`src/rtl/interrupt_dispatch_if.sv`:
```
// Byte-wide memory bus between the interrupt dispatcher (master) and the
// register/memory slave. read_out is combinational from addr_select.
interface mem_if;
   logic [15:0] addr_select;
   logic        write_enable;
   logic [7:0]  write_value;
   logic [7:0]  read_out;

   modport master (
      output addr_select,
      output write_enable,
      output write_value,
      input  read_out
   );

   modport slave (
      input  addr_select,
      input  write_enable,
      input  write_value,
      output read_out
   );
endinterface

```
`src/rtl/interrupt_dispatch.sv`:
```
// Polls IF/IE over the memory bus, reports pending interrupts, and on a core
// grant acknowledges the winning IF bit, pushes the return PC and returns the vector.
module interrupt_dispatch #(
   parameter int WE_HOLD = 2
) (
   input  logic        clk,
   input  logic        rst,
   mem_if.master       bus,
   input  logic        ime,
   input  logic        start,
   input  logic [15:0] pc,
   input  logic [15:0] sp,
   output logic        irq_pending,
   output logic        busy,
   output logic        done,
   output logic        cancelled,
   output logic [15:0] new_pc,
   output logic [15:0] new_sp,
   output logic        clr_ime
);

   localparam int HOLD_W = (WE_HOLD > 2) ? $clog2(WE_HOLD) : 1;
   localparam logic [HOLD_W-1:0] HOLD_LAST = HOLD_W'(WE_HOLD - 1);
   localparam logic [15:0] ADDR_IF = 16'hFF0F;
   localparam logic [15:0] ADDR_IE = 16'hFFFF;

   typedef enum logic [2:0] {
      ST_IDLE  = 3'd0,
      ST_RD_IF = 3'd1,
      ST_WRITE = 3'd2,
      ST_GAP   = 3'd3,
      ST_DONE  = 3'd4
   } state_t;

   // Lowest set bit wins: VBlank has the highest priority.
   function automatic logic [2:0] lowest_bit(input logic [4:0] v);
      logic [2:0] r;
      casez (v)
         5'b????1: r = 3'd0;
         5'b???10: r = 3'd1;
         5'b??100: r = 3'd2;
         5'b?1000: r = 3'd3;
         5'b10000: r = 3'd4;
         default:  r = 3'd0;
      endcase
      return r;
   endfunction

   state_t            state_r, state_s;
   logic              phase_r, phase_s;
   logic [1:0]        step_r, step_s;
   logic [HOLD_W-1:0] hold_r, hold_s;
   logic [15:0]       pc_r, pc_s;
   logic [15:0]       sp_r, sp_s;
   logic [2:0]        idx_r, idx_s;
   logic [4:0]        if_r, if_s;
   logic [4:0]        ie_r, ie_s;
   logic [4:0]        pend_s;
   logic [15:0]       addr_r, addr_s;
   logic              we_r, we_s;
   logic [7:0]        wv_r, wv_s;
   logic              irq_r, irq_s;
   logic              busy_r, busy_s;
   logic              done_r, done_s;
   logic              canc_r, canc_s;
   logic              clr_ime_r, clr_ime_s;
   logic [15:0]       new_pc_r, new_pc_s;
   logic [15:0]       new_sp_r, new_sp_s;

   // Next-state and next-output logic; every output is registered below.
   always_comb begin
      state_s   = state_r;
      phase_s   = phase_r;
      step_s    = step_r;
      hold_s    = hold_r;
      pc_s      = pc_r;
      sp_s      = sp_r;
      idx_s     = idx_r;
      if_s      = if_r;
      ie_s      = ie_r;
      pend_s    = 5'd0;
      addr_s    = addr_r;
      we_s      = 1'b0;
      wv_s      = wv_r;
      done_s    = 1'b0;
      canc_s    = canc_r;
      clr_ime_s = 1'b0;
      new_pc_s  = new_pc_r;
      new_sp_s  = new_sp_r;
      case (state_r)
         ST_IDLE: begin
            if (phase_r == 1'b0) begin
               if_s = bus.read_out[4:0];
            end else begin
               ie_s = bus.read_out[4:0];
            end
            if (start && ime && irq_r) begin
               state_s = ST_RD_IF;
               pc_s    = pc;
               sp_s    = sp;
               phase_s = 1'b0;
               addr_s  = ADDR_IF;
            end else begin
               phase_s = ~phase_r;
               addr_s  = (phase_r == 1'b0) ? ADDR_IE : ADDR_IF;
            end
         end
         ST_RD_IF: begin
            if_s   = bus.read_out[4:0];
            pend_s = if_s & ie_r;
            if (pend_s == 5'd0) begin
               state_s = ST_DONE;
               done_s  = 1'b1;
               canc_s  = 1'b1;
            end else begin
               idx_s   = lowest_bit(pend_s);
               state_s = ST_WRITE;
               step_s  = 2'd0;
               hold_s  = '0;
               we_s    = 1'b1;
               addr_s  = ADDR_IF;
               wv_s    = {3'b000, if_s & ~(5'b00001 << idx_s)};
            end
         end
         ST_WRITE: begin
            if (hold_r == HOLD_LAST) begin
               state_s = ST_GAP;
            end else begin
               hold_s = hold_r + HOLD_W'(1);
               we_s   = 1'b1;
            end
         end
         // Address and data stay put through GAP so the slave sees a clean WE drop.
         ST_GAP: begin
            hold_s = '0;
            case (step_r)
               2'd0: begin
                  state_s = ST_WRITE;
                  step_s  = 2'd1;
                  we_s    = 1'b1;
                  addr_s  = sp_r - 16'd1;
                  wv_s    = pc_r[15:8];
               end
               2'd1: begin
                  state_s = ST_WRITE;
                  step_s  = 2'd2;
                  we_s    = 1'b1;
                  addr_s  = sp_r - 16'd2;
                  wv_s    = pc_r[7:0];
               end
               default: begin
                  state_s   = ST_DONE;
                  done_s    = 1'b1;
                  canc_s    = 1'b0;
                  clr_ime_s = 1'b1;
                  new_pc_s  = 16'h0040 + {10'd0, idx_r, 3'b000};
                  new_sp_s  = sp_r - 16'd2;
               end
            endcase
         end
         ST_DONE: begin
            state_s = ST_IDLE;
            phase_s = 1'b0;
            addr_s  = ADDR_IF;
         end
         default: begin
            state_s = ST_IDLE;
            phase_s = 1'b0;
            addr_s  = ADDR_IF;
         end
      endcase
      irq_s  = |(if_s & ie_s);
      busy_s = (state_s != ST_IDLE);
   end

   // State, captured operands and registered outputs.
   always_ff @(posedge clk) begin
      if (!rst) begin
         state_r   <= ST_IDLE;
         phase_r   <= 1'b0;
         step_r    <= 2'd0;
         hold_r    <= '0;
         pc_r      <= 16'd0;
         sp_r      <= 16'd0;
         idx_r     <= 3'd0;
         if_r      <= 5'd0;
         ie_r      <= 5'd0;
         addr_r    <= ADDR_IF;
         we_r      <= 1'b0;
         wv_r      <= 8'd0;
         irq_r     <= 1'b0;
         busy_r    <= 1'b0;
         done_r    <= 1'b0;
         canc_r    <= 1'b0;
         clr_ime_r <= 1'b0;
         new_pc_r  <= 16'd0;
         new_sp_r  <= 16'd0;
      end else begin
         state_r   <= state_s;
         phase_r   <= phase_s;
         step_r    <= step_s;
         hold_r    <= hold_s;
         pc_r      <= pc_s;
         sp_r      <= sp_s;
         idx_r     <= idx_s;
         if_r      <= if_s;
         ie_r      <= ie_s;
         addr_r    <= addr_s;
         we_r      <= we_s;
         wv_r      <= wv_s;
         irq_r     <= irq_s;
         busy_r    <= busy_s;
         done_r    <= done_s;
         canc_r    <= canc_s;
         clr_ime_r <= clr_ime_s;
         new_pc_r  <= new_pc_s;
         new_sp_r  <= new_sp_s;
      end
   end

   assign bus.addr_select  = addr_r;
   assign bus.write_enable = we_r;
   assign bus.write_value  = wv_r;
   assign irq_pending      = irq_r;
   assign busy             = busy_r;
   assign done             = done_r;
   assign cancelled        = canc_r;
   assign clr_ime          = clr_ime_r;
   assign new_pc           = new_pc_r;
   assign new_sp           = new_sp_r;

endmodule

```
`src/flat_wrapper.sv`:
```
// flat-port wrapper written by rule: the top's interface ports become plain ports
module interrupt_dispatch_flat 
#(
   parameter int WE_HOLD = 2
)
  (clk, rst, ime, start, pc, sp, irq_pending, busy, done, cancelled, new_pc, new_sp, clr_ime, bus_addr_select, bus_write_enable, bus_write_value, bus_read_out);
  mem_if bus_i ();
  input  logic clk;
  input  logic rst;
  input  logic ime;
  input  logic start;
  input  logic [15:0] pc;
  input  logic [15:0] sp;
  output logic irq_pending;
  output logic busy;
  output logic done;
  output logic cancelled;
  output logic [15:0] new_pc;
  output logic [15:0] new_sp;
  output logic clr_ime;
  output wire logic [$bits(bus_i.addr_select)-1:0] bus_addr_select;
  output wire logic [$bits(bus_i.write_enable)-1:0] bus_write_enable;
  output wire logic [$bits(bus_i.write_value)-1:0] bus_write_value;
  input wire logic [$bits(bus_i.read_out)-1:0] bus_read_out;
  assign bus_addr_select = bus_i.addr_select;
  assign bus_write_enable = bus_i.write_enable;
  assign bus_write_value = bus_i.write_value;
  assign bus_i.read_out = bus_read_out;
  interrupt_dispatch #(.WE_HOLD(WE_HOLD)) u_core (.clk(clk), .rst(rst), .bus(bus_i), .ime(ime), .start(start), .pc(pc), .sp(sp), .irq_pending(irq_pending), .busy(busy), .done(done), .cancelled(cancelled), .new_pc(new_pc), .new_sp(new_sp), .clr_ime(clr_ime));
endmodule
```
`config.mk`:
```
export PLATFORM = asap7
export DESIGN_NAME = interrupt_dispatch_flat
export DESIGN_NICKNAME = d
export VERILOG_FILES = /design/src/rtl/interrupt_dispatch_if.sv /design/src/rtl/interrupt_dispatch.sv /design/src/flat_wrapper.sv
export SDC_FILE = /design/constraint.sdc
export NUM_CORES = 1
export LEC_CHECK = 0
export BUFFER_PORTS_ARGS = -buffer_cell BUFx2_ASAP7_75t_R
export CAP_MARGIN = 20
export CORE_MARGIN = 2
export CORE_UTILIZATION = 51
export CORNER = BC
export DETAILED_ROUTE_END_ITERATION = 16
export PLACE_DENSITY = 0.75
export SYNTH_ARGS = -nofsm -noshare
export SYNTH_HDL_FRONTEND = slang
export SYNTH_SLANG_ARGS = --single-unit
export TNS_END_PERCENT = 50
```
`constraint.sdc`:
```
# times in ps, capacitances in fF
create_clock -name clk -period 370 [get_ports clk]
set_input_delay 0 -clock clk [delete_from_list [all_inputs] [get_ports clk]]
set_output_delay 0 -clock clk [all_outputs]
set_load 1 [all_outputs]
```
==> summary.md, run 1 <==
| Metric | Value |
|---|---|
| Outcome | `completed` |
| Post-synthesis xor/xnor area fraction | `4.93%` |
| Most frequent cell after synthesis | `DFFHQNx1` |
| DRT antenna net count | `0` |
| FMAX | `3.74 GHz` |
| I/O Pins | `between 100 and 150` |
| Detail Route M4 WL | `around 150 microns` |
| TritonRoute pass-1 iters | `4` |
| H-Tree Depth | `3` |
| Die area | `252 sq um` |
| DIE WIDTH | `15.9 microns` |
| GRT Overall Usage | `roughly 7.5%` |
| Min-delay src | `rst` |
| Initial Util | `52.6%` |
| Setup slack, reg-to-reg | `between 100 and 150 ps` |
| Vias | `around 5600` |
| Core area | `137 sq um` |
| Fin nets | `a little under 800` |
| Min Tclk post-route | `around 270 ps` |
| Post-CTS sizing | `0` |
| RR Startpoint | `u_core.state_r[0]$_SDFF_PN0_` |
| Largest family of logic cells by synthesized area | `compound AO/OA/AOI/OAI gates` |
| Hold Path Stages | `2` |
| Reg clk slew, reported paths | `21 ps` |
| Netlist cell types | `36` |
| Cell Count Post-Placement | `696` |
| Top FF cell, synth | `DFFHQNx1` |
| Slew @ Worst Pin | `about 130 ps` |
| Worst VDD drop | `3670 uV` |
| Hold Path Class | `in -> reg` |
| I/O Buffers | `90` |
| RSZ-0062 raised after global routing | `false` |
| Wirelength per Cell | `approximately 1.9 microns` |
| Finished Layout Cells | `between 800 and 900` |
| Yosys Warn Count | `1` |
| Pwr dens | `roughly 11000 mW/mm^2` |
| Vias in the first global route | `5183` |
| CP Capture Type | `register` |
| Die Ht | `about 16 microns` |
| Period utilization | `about 72%` |
| First-pass GRT wire length | `2480 microns` |
| Drt total wl | `about 1600 microns` |
| Setup_tns | `0 ps` |
| Setup Fix Bufs, Post-CTS | `0` |
| DR top layer | `M5` |
| Synth top area cells | `DFFHQNx1, OA211x2, NAND2x1` |
| Total of max-cap violations | `0` |
| Cell Area, Synth | `slightly above 70 sq um` |
| Crit path kind | `reg -> reg` |
| Register area share after synthesis | `between 40% and 50%` |
| Cts hold-fix bufs | `120` |
| Layout area overhead | `22.9%` |
| Final Util | `64.6%` |
| Compound-cell area share of the yosys netlist | `approximately a quarter` |
| Endpoints failing setup | `0` |
| Leading area contributor after synthesis | `DFFHQNx1` |
| Flops & latches, synth | `~100` |
| DRC errors left | `0` |
| Via density | `~6.7` |
| Total gr overflow | `0` |
| Adder-Cell Fraction of Synth Area | `0%` |
| CTS sink cnt | `roughly 100` |
| Initial DRC Count | `between 150 and 200` |
| Worst-path fanout max | `18` |
| Hold Path Sink | `u_core.irq_pending$_SDFF_PN0_` |
| Dpl hpwl | `1110 microns` |
| Slew Limit Fails | `0` |
| Post-synthesis cell count | `between 500 and 600` |
| Wl on M2 | `562 microns` |
| Static leakage | `between 0.05 and 0.06 uW` |
| Largest net degree at the start of global routing | `49` |
| Post-synth top area share | `about two fifths` |
| Routability cong. | `roughly 0.54` |
| Asr flop ratio synth | `0%` |
| Mean post-synth cell area | `about 0.13 sq um` |
| Ratio of cells with drive above 1 in the final layout | `between 50% and 60%` |
| CTS tree | `done` |
| Worst Setup Start Kind | `register` |
| Final-report hold violation count | `0` |
| Slowest CP cell | `AND3x1` |
| Max clock buf depth | `2` |
| Req. time, crit path | `419 ps` |
| M3 wire len | `roughly 780 microns` |
| R2R depth | `5` |
| Diode count | `0` |
| Simple-Gate Fraction of Synth Area | `around a fifth` |
| Insertion delay to the later sink of the worst-skew pair | `a little under 50 ps` |
| Critical-path cell list | `INVx1 -> AND3x1 -> NAND2x1 -> OR3x1 -> OA211x2` |
| Critical Path AT | `between 300 and 400 ps` |
| Root Buffer | `BUFx4` |
| Slew headroom | `about 60%` |
| R2r endpoint | `u_core.new_sp[9]$_SDFFE_PN0P_` |
| Crit-path max cell delay | `a little over 60 ps` |
| Clock skew | `between 3 and 4 ps` |
| CTS Buf Count | `9` |
| FP Rows | `43` |
| Synth top cells by count | `DFFHQNx1, OA211x2, NAND2x1, INVx1, BUFx2` |
[cell families (layout without fill, tap and decap cells)]
group           after synthesis  in the layout
buf+inv                     123            301
xor+xnor                     22             22
flops                       102            102
compound gates              155            155
other cells                   1             12
simple gates                155            155
[flip-flops by register name, indices dropped and copies added (netlist names), 2 cells and up]
register / cells
u_core.state_r: 3
u_core.new_pc: 4
u_core.sp_r: 16
u_core.bus.addr_select: 16
u_core.ie_r: 5
u_core.new_sp: 16
u_core.pc_r: 16
u_core.bus.write_value: 8
u_core.step_r: 2
u_core.if_r: 5
u_core.idx_r: 3
[how the worst max path moves through the flow]
stage	start	endpoint	depth (start not counted)
4_1_cts	u_core.state_r[2]$_SDFF_PN0_	u_core.sp_r[12]$_SDFFE_PN0P_	6
2_1_floorplan	u_core.sp_r[4]$_SDFFE_PN0P_	u_core.bus.addr_select[14]$_SDFFE_PN1P_	6
5_1_grt	u_core.state_r[2]$_SDFF_PN0_	u_core.sp_r[10]$_SDFFE_PN0P_	6
3_3_place_gp	u_core.state_r[0]$_SDFF_PN0_	u_core.new_sp[9]$_SDFFE_PN0P_	5
3_5_place_dp	u_core.state_r[0]$_SDFF_PN0_	u_core.new_sp[9]$_SDFFE_PN0P_	5
6_report	u_core.state_r[0]$_SDFF_PN0_	u_core.new_sp[9]$_SDFFE_PN0P_	5
[layer usage]
metal	up-vias	track usage, %
M1	2244	-
M2	2946	15.5
M3	289	15.9
M4	71	2.88
M5	0	2.34
M6	0	0
M7	-	0
[critical path: cells and delay by family, from the launching register on]
family                 cells  cell delay, ps
and+or+nand+nor            3             153
AOI/OAI and AO/OA          1              26
buffers and inverters      1              26
DFF                        1              56
[through the flow]
step | hold slack, ps | total power (uW) | area [sq um] | setup WS, ps
2_1_floorplan | 11.1 | 712 | 72.3 | 140
3_3_place_gp | 22.4 | 737 | 77.8 | 106
3_5_place_dp | 22.6 | 739 | 77.8 | 103
4_1_cts | 0.0120 | 988 | 88.2 | 107
5_1_grt | 2.64 | 1010 | 88.3 | 94.0
6_report | 2.47 | 988 | 88.3 | 102
[power breakdown]
group	switching, uW	total [uW]	internal [uW]
combinational	116	285	169
sequential	22.8	472	449
clock	132	232	100
total	270	988	718
[final cells by class]
| class | instances | area [sq um] |
|---|---|---|
| fill | 747 | 48.4 |
| multi-input combinational | 332 | 35.0 |
| sequential | 102 | 29.7 |
| timing repair buffer | 214 | 15.7 |
| inverter | 71 | 3.12 |
| tap | 86 | 2.51 |
| clock buffer | 16 | 1.63 |
| tie | 12 | 0.525 |
[cells in the final DEF, fill, tap and decap left out, drive strengths merged]
master / synthesis / layout
AND2: 17 / 17
AND3: 16 / 16
AND4: 9 / 9
AND5: 4 / 4
AO21: 36 / 36
AO22: 1 / 1
AO221: 3 / 3
AO32: 2 / 2
AOI21: 6 / 6
AOI211: 2 / 2
AOI22: 1 / 1
BUF: 52 / 230
DFFHQN: 102 / 102
INV: 71 / 71
NAND2: 72 / 72
NAND3: 1 / 1
NOR2: 11 / 11
OA21: 12 / 12
OA211: 84 / 84
OA222: 4 / 4
OAI21: 3 / 3
OAI22: 1 / 1
OR2: 2 / 2
OR3: 22 / 22
OR4: 1 / 1
TIELO: 1 / 12
XNOR2: 19 / 19
XOR2: 3 / 3
Power figures use the tool's default switching activity.
==> inputs of run 2 (changes only) <==
ABC_AREA = 1   (was default)
PLACE_DENSITY = 0.78   (was 0.75)
clock period = 240 ps   (was 370 ps; I/O delays follow)
==> run 2 against run 1 <==
First-iteration DRC count down 45%. Clock-buffer cell count is 7 lower. Final cell count increased by 14%. Sequential power rose by 55%. Fmax up 18%. Critical endpoint is now u_core.bus.write_value[3]$_SDFFE_PN0P_. Largest cell class unchanged. Highest routed layer unchanged.
==> summary.md, run 2 <==
| Metric | Value |
|---|---|
| Worst-path fanout max | `7` |
| First-pass GRT wire length | `about 2800 microns` |
| Post-CTS sizing | `0` |
| Slew headroom | `a little over 70%` |
| Area of the multi-input gates | `39.1 sq um` |
| Drt total wl | `around 1800 microns` |
| Sw Ratio | `~35%` |
| Post-synth top area share | `just under 40%` |
| Period utilization | `a little over nine tenths` |
| Total of max-cap violations | `0` |
| CP Capture Type | `register` |
| Power Total | `~1600 uW` |
| R2r endpoint | `u_core.bus.write_value[3]$_SDFFE_PN0P_` |
| Insertion delay to the later sink of the worst-skew pair | `roughly 52 ps` |
| Clock Power Share | `between 20% and 30%` |
| FP Rows | `44` |
| Endpoints failing setup | `0` |
| Pre-CTS setup slack | `18.6 ps` |
| Synth top cells by count | `INVx1, DFFHQNx1, OA21x2, NAND2x1, AO21x1` |
| DIE WIDTH | `~16 microns` |
| RR Startpoint | `u_core.step_r[1]$_SDFFE_PN0P_` |
| Fin nets | `approximately 900` |
| GRT Overall Usage | `under 10%` |
| Worst VDD drop | `about 4900 uV` |
| Critical Path AT | `approximately 270 ps` |
| CTS Buf Count | `9` |
| Dpl hpwl | `between 1000 and 1500 microns` |
| Combinational power share | `33.0%` |
| Vias in the first global route | `~5600` |
| Synth top area cells | `DFFHQNx1, OA21x2, INVx1` |
| Slew @ Worst Pin | `around 93 ps` |
| CTS tree | `done` |
| Top FF cell, synth | `DFFHQNx1` |
| Ratio of cells with drive above 1 in the final layout | `roughly 46%` |
| FMAX | `4.42 GHz` |
| Final-report hold violation count | `0` |
| Crit path from | `u_core.step_r[1]$_SDFFE_PN0P_` |
| Number of fill cells | `between 700 and 800` |
| Reg area | `between 20 and 30 sq um` |
| TritonRoute pass-1 iters | `3` |
| Cell internal pwr | `between 1000 and 1500 uW` |
| Total gr overflow | `0` |
| R2R depth | `10` |
| Pwr dens | `16800 mW/mm^2` |
| Reg clk slew, reported paths | `roughly 25 ps` |
| DRT antenna net count | `0` |
| Slew Limit Fails | `0` |
| Post-synthesis cell count | `between 600 and 700` |
| Setup crit end | `u_core.bus.write_value[3]$_SDFFE_PN0P_` |
| I/O Buffers | `90` |
| Wirelength per Cell | `about 1.9 microns` |
| Max clock buf depth | `2` |
| Routability cong. | `0.573` |
| H-Tree Depth | `3` |
| Commonest cells after routing, fill and taps aside | `BUFx2, INVx1, DFFHQNx1` |
| DRC errors left | `0` |
| Static leakage | `between 0.06 and 0.07 uW` |
| Crit path kind | `reg -> reg` |
| Outcome | `completed` |
| Netlist cell types | `30` |
| I/O Pins | `around 110` |
| Worst Setup Start Kind | `register` |
| Initial DRC Count | `94` |
| Clock skew | `about 4.4 ps` |
| Die Ht | `16.3 microns` |
| Sequential share of power | `45.0%` |
| Finished Layout Cells | `between 900 and 1000` |
| Via density | `about 6.4` |
| Cell Area, Synth | `roughly 77 sq um` |
| Hold Path Class | `in -> reg` |
| Min Tclk post-route | `around 230 ps` |
| Diode count | `0` |
| CTS sink cnt | `102` |
| Cell Count Post-Placement | `between 700 and 800` |
| Flops & latches, synth | `roughly 100` |
| Most frequent cell after synthesis | `INVx1` |
| Asr flop ratio synth | `0%` |
| Layout area overhead | `26.0%` |
| Initial Util | `53.1%` |
| Core area | `about 140 sq um` |
| Largest net degree at the start of global routing | `45` |
| Setup slack, reg-to-reg | `14 ps` |
| Root Buffer | `BUFx4` |
| RSZ-0062 raised after global routing | `false` |
| Mean post-synth cell area | `0.123 sq um` |
| Vias | `slightly above 6000` |
| P_sw | `563 uW` |
| Register area share after synthesis | `between 30 and 40%` |
| Leading area contributor after synthesis | `DFFHQNx1` |
| Setup_tns | `0 ps` |
| Req. time, crit path | `285 ps` |
| Die area | `265 sq um` |
| Setup slack after layout | `approximately 14 ps` |
| Yosys Warn Count | `1` |
| Most common cell after layout, fill and taps aside | `BUFx2` |
## run 2: cell count changes after synthesis, sizes merged, moves of 18 or more
cell,delta
XNOR2,-18
NAND2,-18
NOR2,+36
AOI21,+32
OAI21,+26
OR3,-22
INV,+37
OA21,+66
OA211,-70
## run 2: worst min-delay path by stage
stage / startpoint / to / slack (ps) / cells after the start
4_1_cts: bus_read_out[0] / u_core.ie_r[0]$_SDFF_PN0_ / 0.05 / 6
5_1_grt: pc[14] / u_core.pc_r[14]$_SDFFE_PN0P_ / 0.2 / 5
6_report: bus_read_out[2] / u_core.bus.write_value[2]$_SDFFE_PN0P_ / 2 / 5
3_3_place_gp: pc[11] / u_core.pc_r[11]$_SDFFE_PN0P_ / 16 / 3
2_1_floorplan: pc[10] / u_core.pc_r[10]$_SDFFE_PN0P_ / 3 / 2
3_5_place_dp: pc[9] / u_core.pc_r[9]$_SDFFE_PN0P_ / 17 / 3
## run 2: cells by family after synthesis
kind of cell    count (synthesis)  share of synthesized area [%]
compound gates                219                           30.7
flops                         102                           38.7
buf+inv                       148                           10.4
simple gates                  145                           18.0
other cells                     1                         0.0569
xor+xnor                       10                           2.08
## run 2: cell type report
type	instances	share of cell area [%]
inverters	108	4.95
clock inverters	7	0.722
flip-flops and latches	102	30.7
clock buffers	9	0.948
repair buffers	247	19.1
multi-input cells	374	40.4
well taps	88	2.65
tie cells	12	0.542
## run 2: metrics by stage
step | hold WS [ps] | utilization, % | cell area, sq um
6_report | 2.41 | 66.8 | 96.9
5_1_grt | 0.152 | 66.8 | 96.9
4_1_cts | 0.0547 | 66.6 | 96.6
3_5_place_dp | 16.8 | 58.7 | 85.1
3_3_place_gp | 16.2 | 58.7 | 85.1
2_1_floorplan | 2.65 | - | 77.4
## run 2: layer usage
| layer | part of all wire [%] | wire length (microns) | global-route usage [%] | vias up |
|---|---|---|---|---|
| M7 | 0 | 0 | 0 | - |
| M2 | 41 | 711 | 18.4 | 3186 |
| M6 | 0 | 0 | 0 | 0 |
| M4 | 11 | 195 | 3.07 | 59 |
| M3 | 45 | 787 | 15.3 | 342 |
| M5 | 3.5 | 61 | 2.31 | 0 |
| M1 | - | - | - | 2457 |
## run 2: worst max-delay path, stage by stage (launching register included)
cell and delay [ps]:
DFFHQNx1 46, INVx1 18, NOR2x1 26, INVx1 16
NOR2x2 18, INVx2 21, OA22x2 24, OA21x2 12
BUFx2 13, AOI21x1 8, BUFx2 13
## run 2: power by group through the flow
stage / Combinational (uW) / Sequential [uW] / Clock [uW]
final: 538 / 733 / 358
after global routing: 562 / 736 / 376
after CTS: 533 / 733 / 358
after detailed placement: 477 / 759 / 0
after global placement: 472 / 759 / 0
after floorplan: 414 / 756 / 0
## run 2: timing repair
item	in CTS	in global routing
hold endpoints to repair	52	1
setup buffers	0	3
hold buffers	135	1
setup endpoints to repair	0	1
==> inputs of run 3 (changes only) <==
CORE_ASPECT_RATIO = 0.6   (was default)
==> run 3 against run 2 <==
Worst setup slack lost 5.3 ps. Critical path depth decreased by 1. Die area up 1.2%. Clock skew fell by 1.0 ps. Fmax is 2.3% lower. Combinational power grew 1%. Final cell count is 2.3% lower. Sequential power hardly changed. First-iteration DRC count increased by 23%. Via count increased by 1.6%. Power increased by 5.7%. Highest routed layer unchanged.
==> summary.md, run 3 (synthesized netlist as in run 2, its figures left out) <==
| Metric | Value |
|---|---|
| RR Startpoint | `u_core.state_r[0]$_SDFF_PN0_` |
| Cell internal pwr | `around 1200 uW` |
| Hold Path Sink | `u_core.if_r[4]$_SDFF_PN0_` |
| Endpoints failing setup | `0` |
| Hold Path Class | `in -> reg` |
| Total gr overflow | `0` |
| CTS sink cnt | `between 100 and 150` |
| Initial Util | `53.2%` |
| Die Ht | `about 14 microns` |
| H-Tree Depth | `3` |
| DP Area | `about 85 sq um` |
| Dpl hpwl | `1370 microns` |
| Ratio of cells with drive above 1 in the final layout | `46.1%` |
| R2r endpoint | `u_core.bus.write_value[3]$_SDFFE_PN0P_` |
| Diode count | `0` |
| Root Buffer | `BUFx4` |
| TritonRoute pass-1 iters | `4` |
| Die area | `268 sq um` |
| CTS Buf Count | `9` |
| CP Capture Type | `register` |
| Worst-path fanout max | `11` |
| Slowest CP cell | `DFFHQNx1` |
| Layout area overhead | `25.6%` |
| GRT Overall Usage | `between 8 and 9%` |
| Req. time, crit path | `292 ps` |
| P_sw | `551 uW` |
| DRC errors left | `0` |
| CP delay by family, top | `simple AND/OR/NAND/NOR gates` |
| CTS tree | `done` |
| I/O Pins | `between 100 and 150` |
| Slew headroom | `55.0%` |
| Worst path bufs/invs | `3` |
| Wirelength per Cell | `roughly 2.0 microns` |
| Most used cell along the critical path | `BUFx2` |
| Sw Ratio | `32.0%` |
| Initial DRC Count | `around 120` |
| Critical-path cell list | `NOR2x2 -> NAND2x2 -> NOR2x1 -> INVx2 -> OA22x2 -> OA21x2 -> BUFx2 -> AOI21x1 -> BUFx2` |
| Pwr dens | `17800 mW/mm^2` |
| Worst Setup Start Kind | `register` |
| Fin nets | `896` |
| Min Tclk post-route | `between 200 and 250 ps` |
| Crit path from | `u_core.state_r[0]$_SDFF_PN0_` |
| Routability cong. | `around 0.59` |
| Max clock buf depth | `2` |
| Slew Limit Fails | `0` |
| Most common cell after layout, fill and taps aside | `BUFx2` |
| DIE WIDTH | `19.9 microns` |
| Clock skew | `about 3.4 ps` |
| R2R depth | `9` |
| Hold Path Stages | `6` |
| Core area | `145 sq um` |
| Final-report hold violation count | `0` |
| Setup slack, reg-to-reg | `between 8 and 9 ps` |
| Min-delay src | `bus_read_out[4]` |
| I/O Buffers | `90` |
| Period utilization | `between 90% and 100%` |
| Crit-path max cell delay | `about 54 ps` |
| Reg clk slew, reported paths | `~22 ps` |
| Via density | `between 6 and 7` |
| Largest net degree at the start of global routing | `68` |
| RSZ-0062 raised after global routing | `false` |
| Number of fill cells | `680` |
| Static leakage | `~0.065 uW` |
| Critical Path AT | `between 200 and 300 ps` |
| Crit path kind | `reg -> reg` |
| Worst VDD drop | `around 5300 uV` |
| Drt total wl | `around 1900 microns` |
| DRT antenna net count | `0` |
| Sequential share of power | `between 40% and 50%` |
| Vias in the first global route | `approximately 5600` |
| Slew @ Worst Pin | `around 140 ps` |
| Finished Cell Area | `between 90 and 100 sq um` |
| Post-CTS sizing | `0` |
| Vias | `~6000` |
| First-pass GRT wire length | `about 3000 microns` |
| FMAX | `4.32 GHz` |
| Outcome | `completed` |
| Insertion delay to the later sink of the worst-skew pair | `50 ps` |
| Clock Power Share | `roughly a quarter` |
| Total of max-cap violations | `0` |
| Commonest cells after routing, fill and taps aside | `BUFx2, INVx1, DFFHQNx1` |
| FP Rows | `34` |
| Combinational power share | `roughly a third` |
| Setup_tns | `0 ps` |
## run 3: cell count changes in the layout (fill, tap and decap cells not counted), sizes merged
cell  before  now
INV      115  110
BUF      256  259
## run 3: final cells by class
| type | instances | area (sq um) | share of cell area, % |
|---|---|---|---|
| inverters | 108 | 4.80 | 4.96 |
| repair buffers | 245 | 18.3 | 18.9 |
| flip-flops and latches | 102 | 29.7 | 30.8 |
| tie cells | 12 | 0.525 | 0.543 |
| multi-input cells | 374 | 39.1 | 40.5 |
| clock buffers | 14 | 1.97 | 2.04 |
| well taps | 68 | 1.98 | 2.05 |
| clock inverters | 2 | 0.219 | 0.226 |
## run 3: worst max-delay path by stage
stage | endpoint | slack (ps) | cells after the start
after floorplan | u_core.bus.addr_select[15]$_SDFFE_PN1P_ | 30 | 9
after global placement | u_core.new_sp[4]$_SDFFE_PN0P_ | 22 | 7
after detailed placement | u_core.bus.write_value[5]$_SDFFE_PN0P_ | 18 | 8
after CTS | u_core.bus.write_value[3]$_SDFFE_PN0P_ | 7 | 9
after global routing | u_core.bus.write_value[3]$_SDFFE_PN0P_ | 3 | 9
final | u_core.bus.write_value[3]$_SDFFE_PN0P_ | 8 | 9
## run 3: metal layers
layer  wire length [microns]  vias to the layer above  global-route usage [%]  part of all wire (%)
M7                         0                        -                       0                     0
M5                        48                        0                    1.66                   2.6
M4                       264                       62                    3.60                    14
M6                         0                        0                       0                     0
M2                       787                     3188                    21.7                    42
M3                       779                      440                    14.7                    41
M1                         -                     2453                       -                     -
## run 3: power by group through the flow
stage | Clock [uW] | Combinational (uW) | Sequential (uW)
after floorplan | 0 | 414 | 756
after global placement | 0 | 478 | 759
after detailed placement | 0 | 483 | 760
after CTS | 444 | 539 | 734
after global routing | 459 | 568 | 736
final | 443 | 546 | 734
## run 3: timing repair
action	4_1_cts	5_1_grt
hold buffers	134	0
setup buffers	0	2
hold endpoints to repair	53	0
setup endpoints to repair	0	1
## run 3: stage by stage
stage,setup WS (ps),hold slack (ps),util [%],std cells,total power (uW)
floorplan,29.8,2.65,-,636,1170
global placement,21.7,16.5,58.4,773,1240
detailed placement,17.5,17.3,58.4,773,1240
CTS,6.87,0.718,66.6,923,1720
global route,2.72,2.59,66.8,925,1760
finish,8.46,2.27,66.8,925,1720
## run 3: tightest hold or removal path, stage by stage
cell and delay [ps]:
BUFx2 10, BUFx2 13, BUFx2 15, NOR2x1 7
AO21x1 12, NOR2x1 7
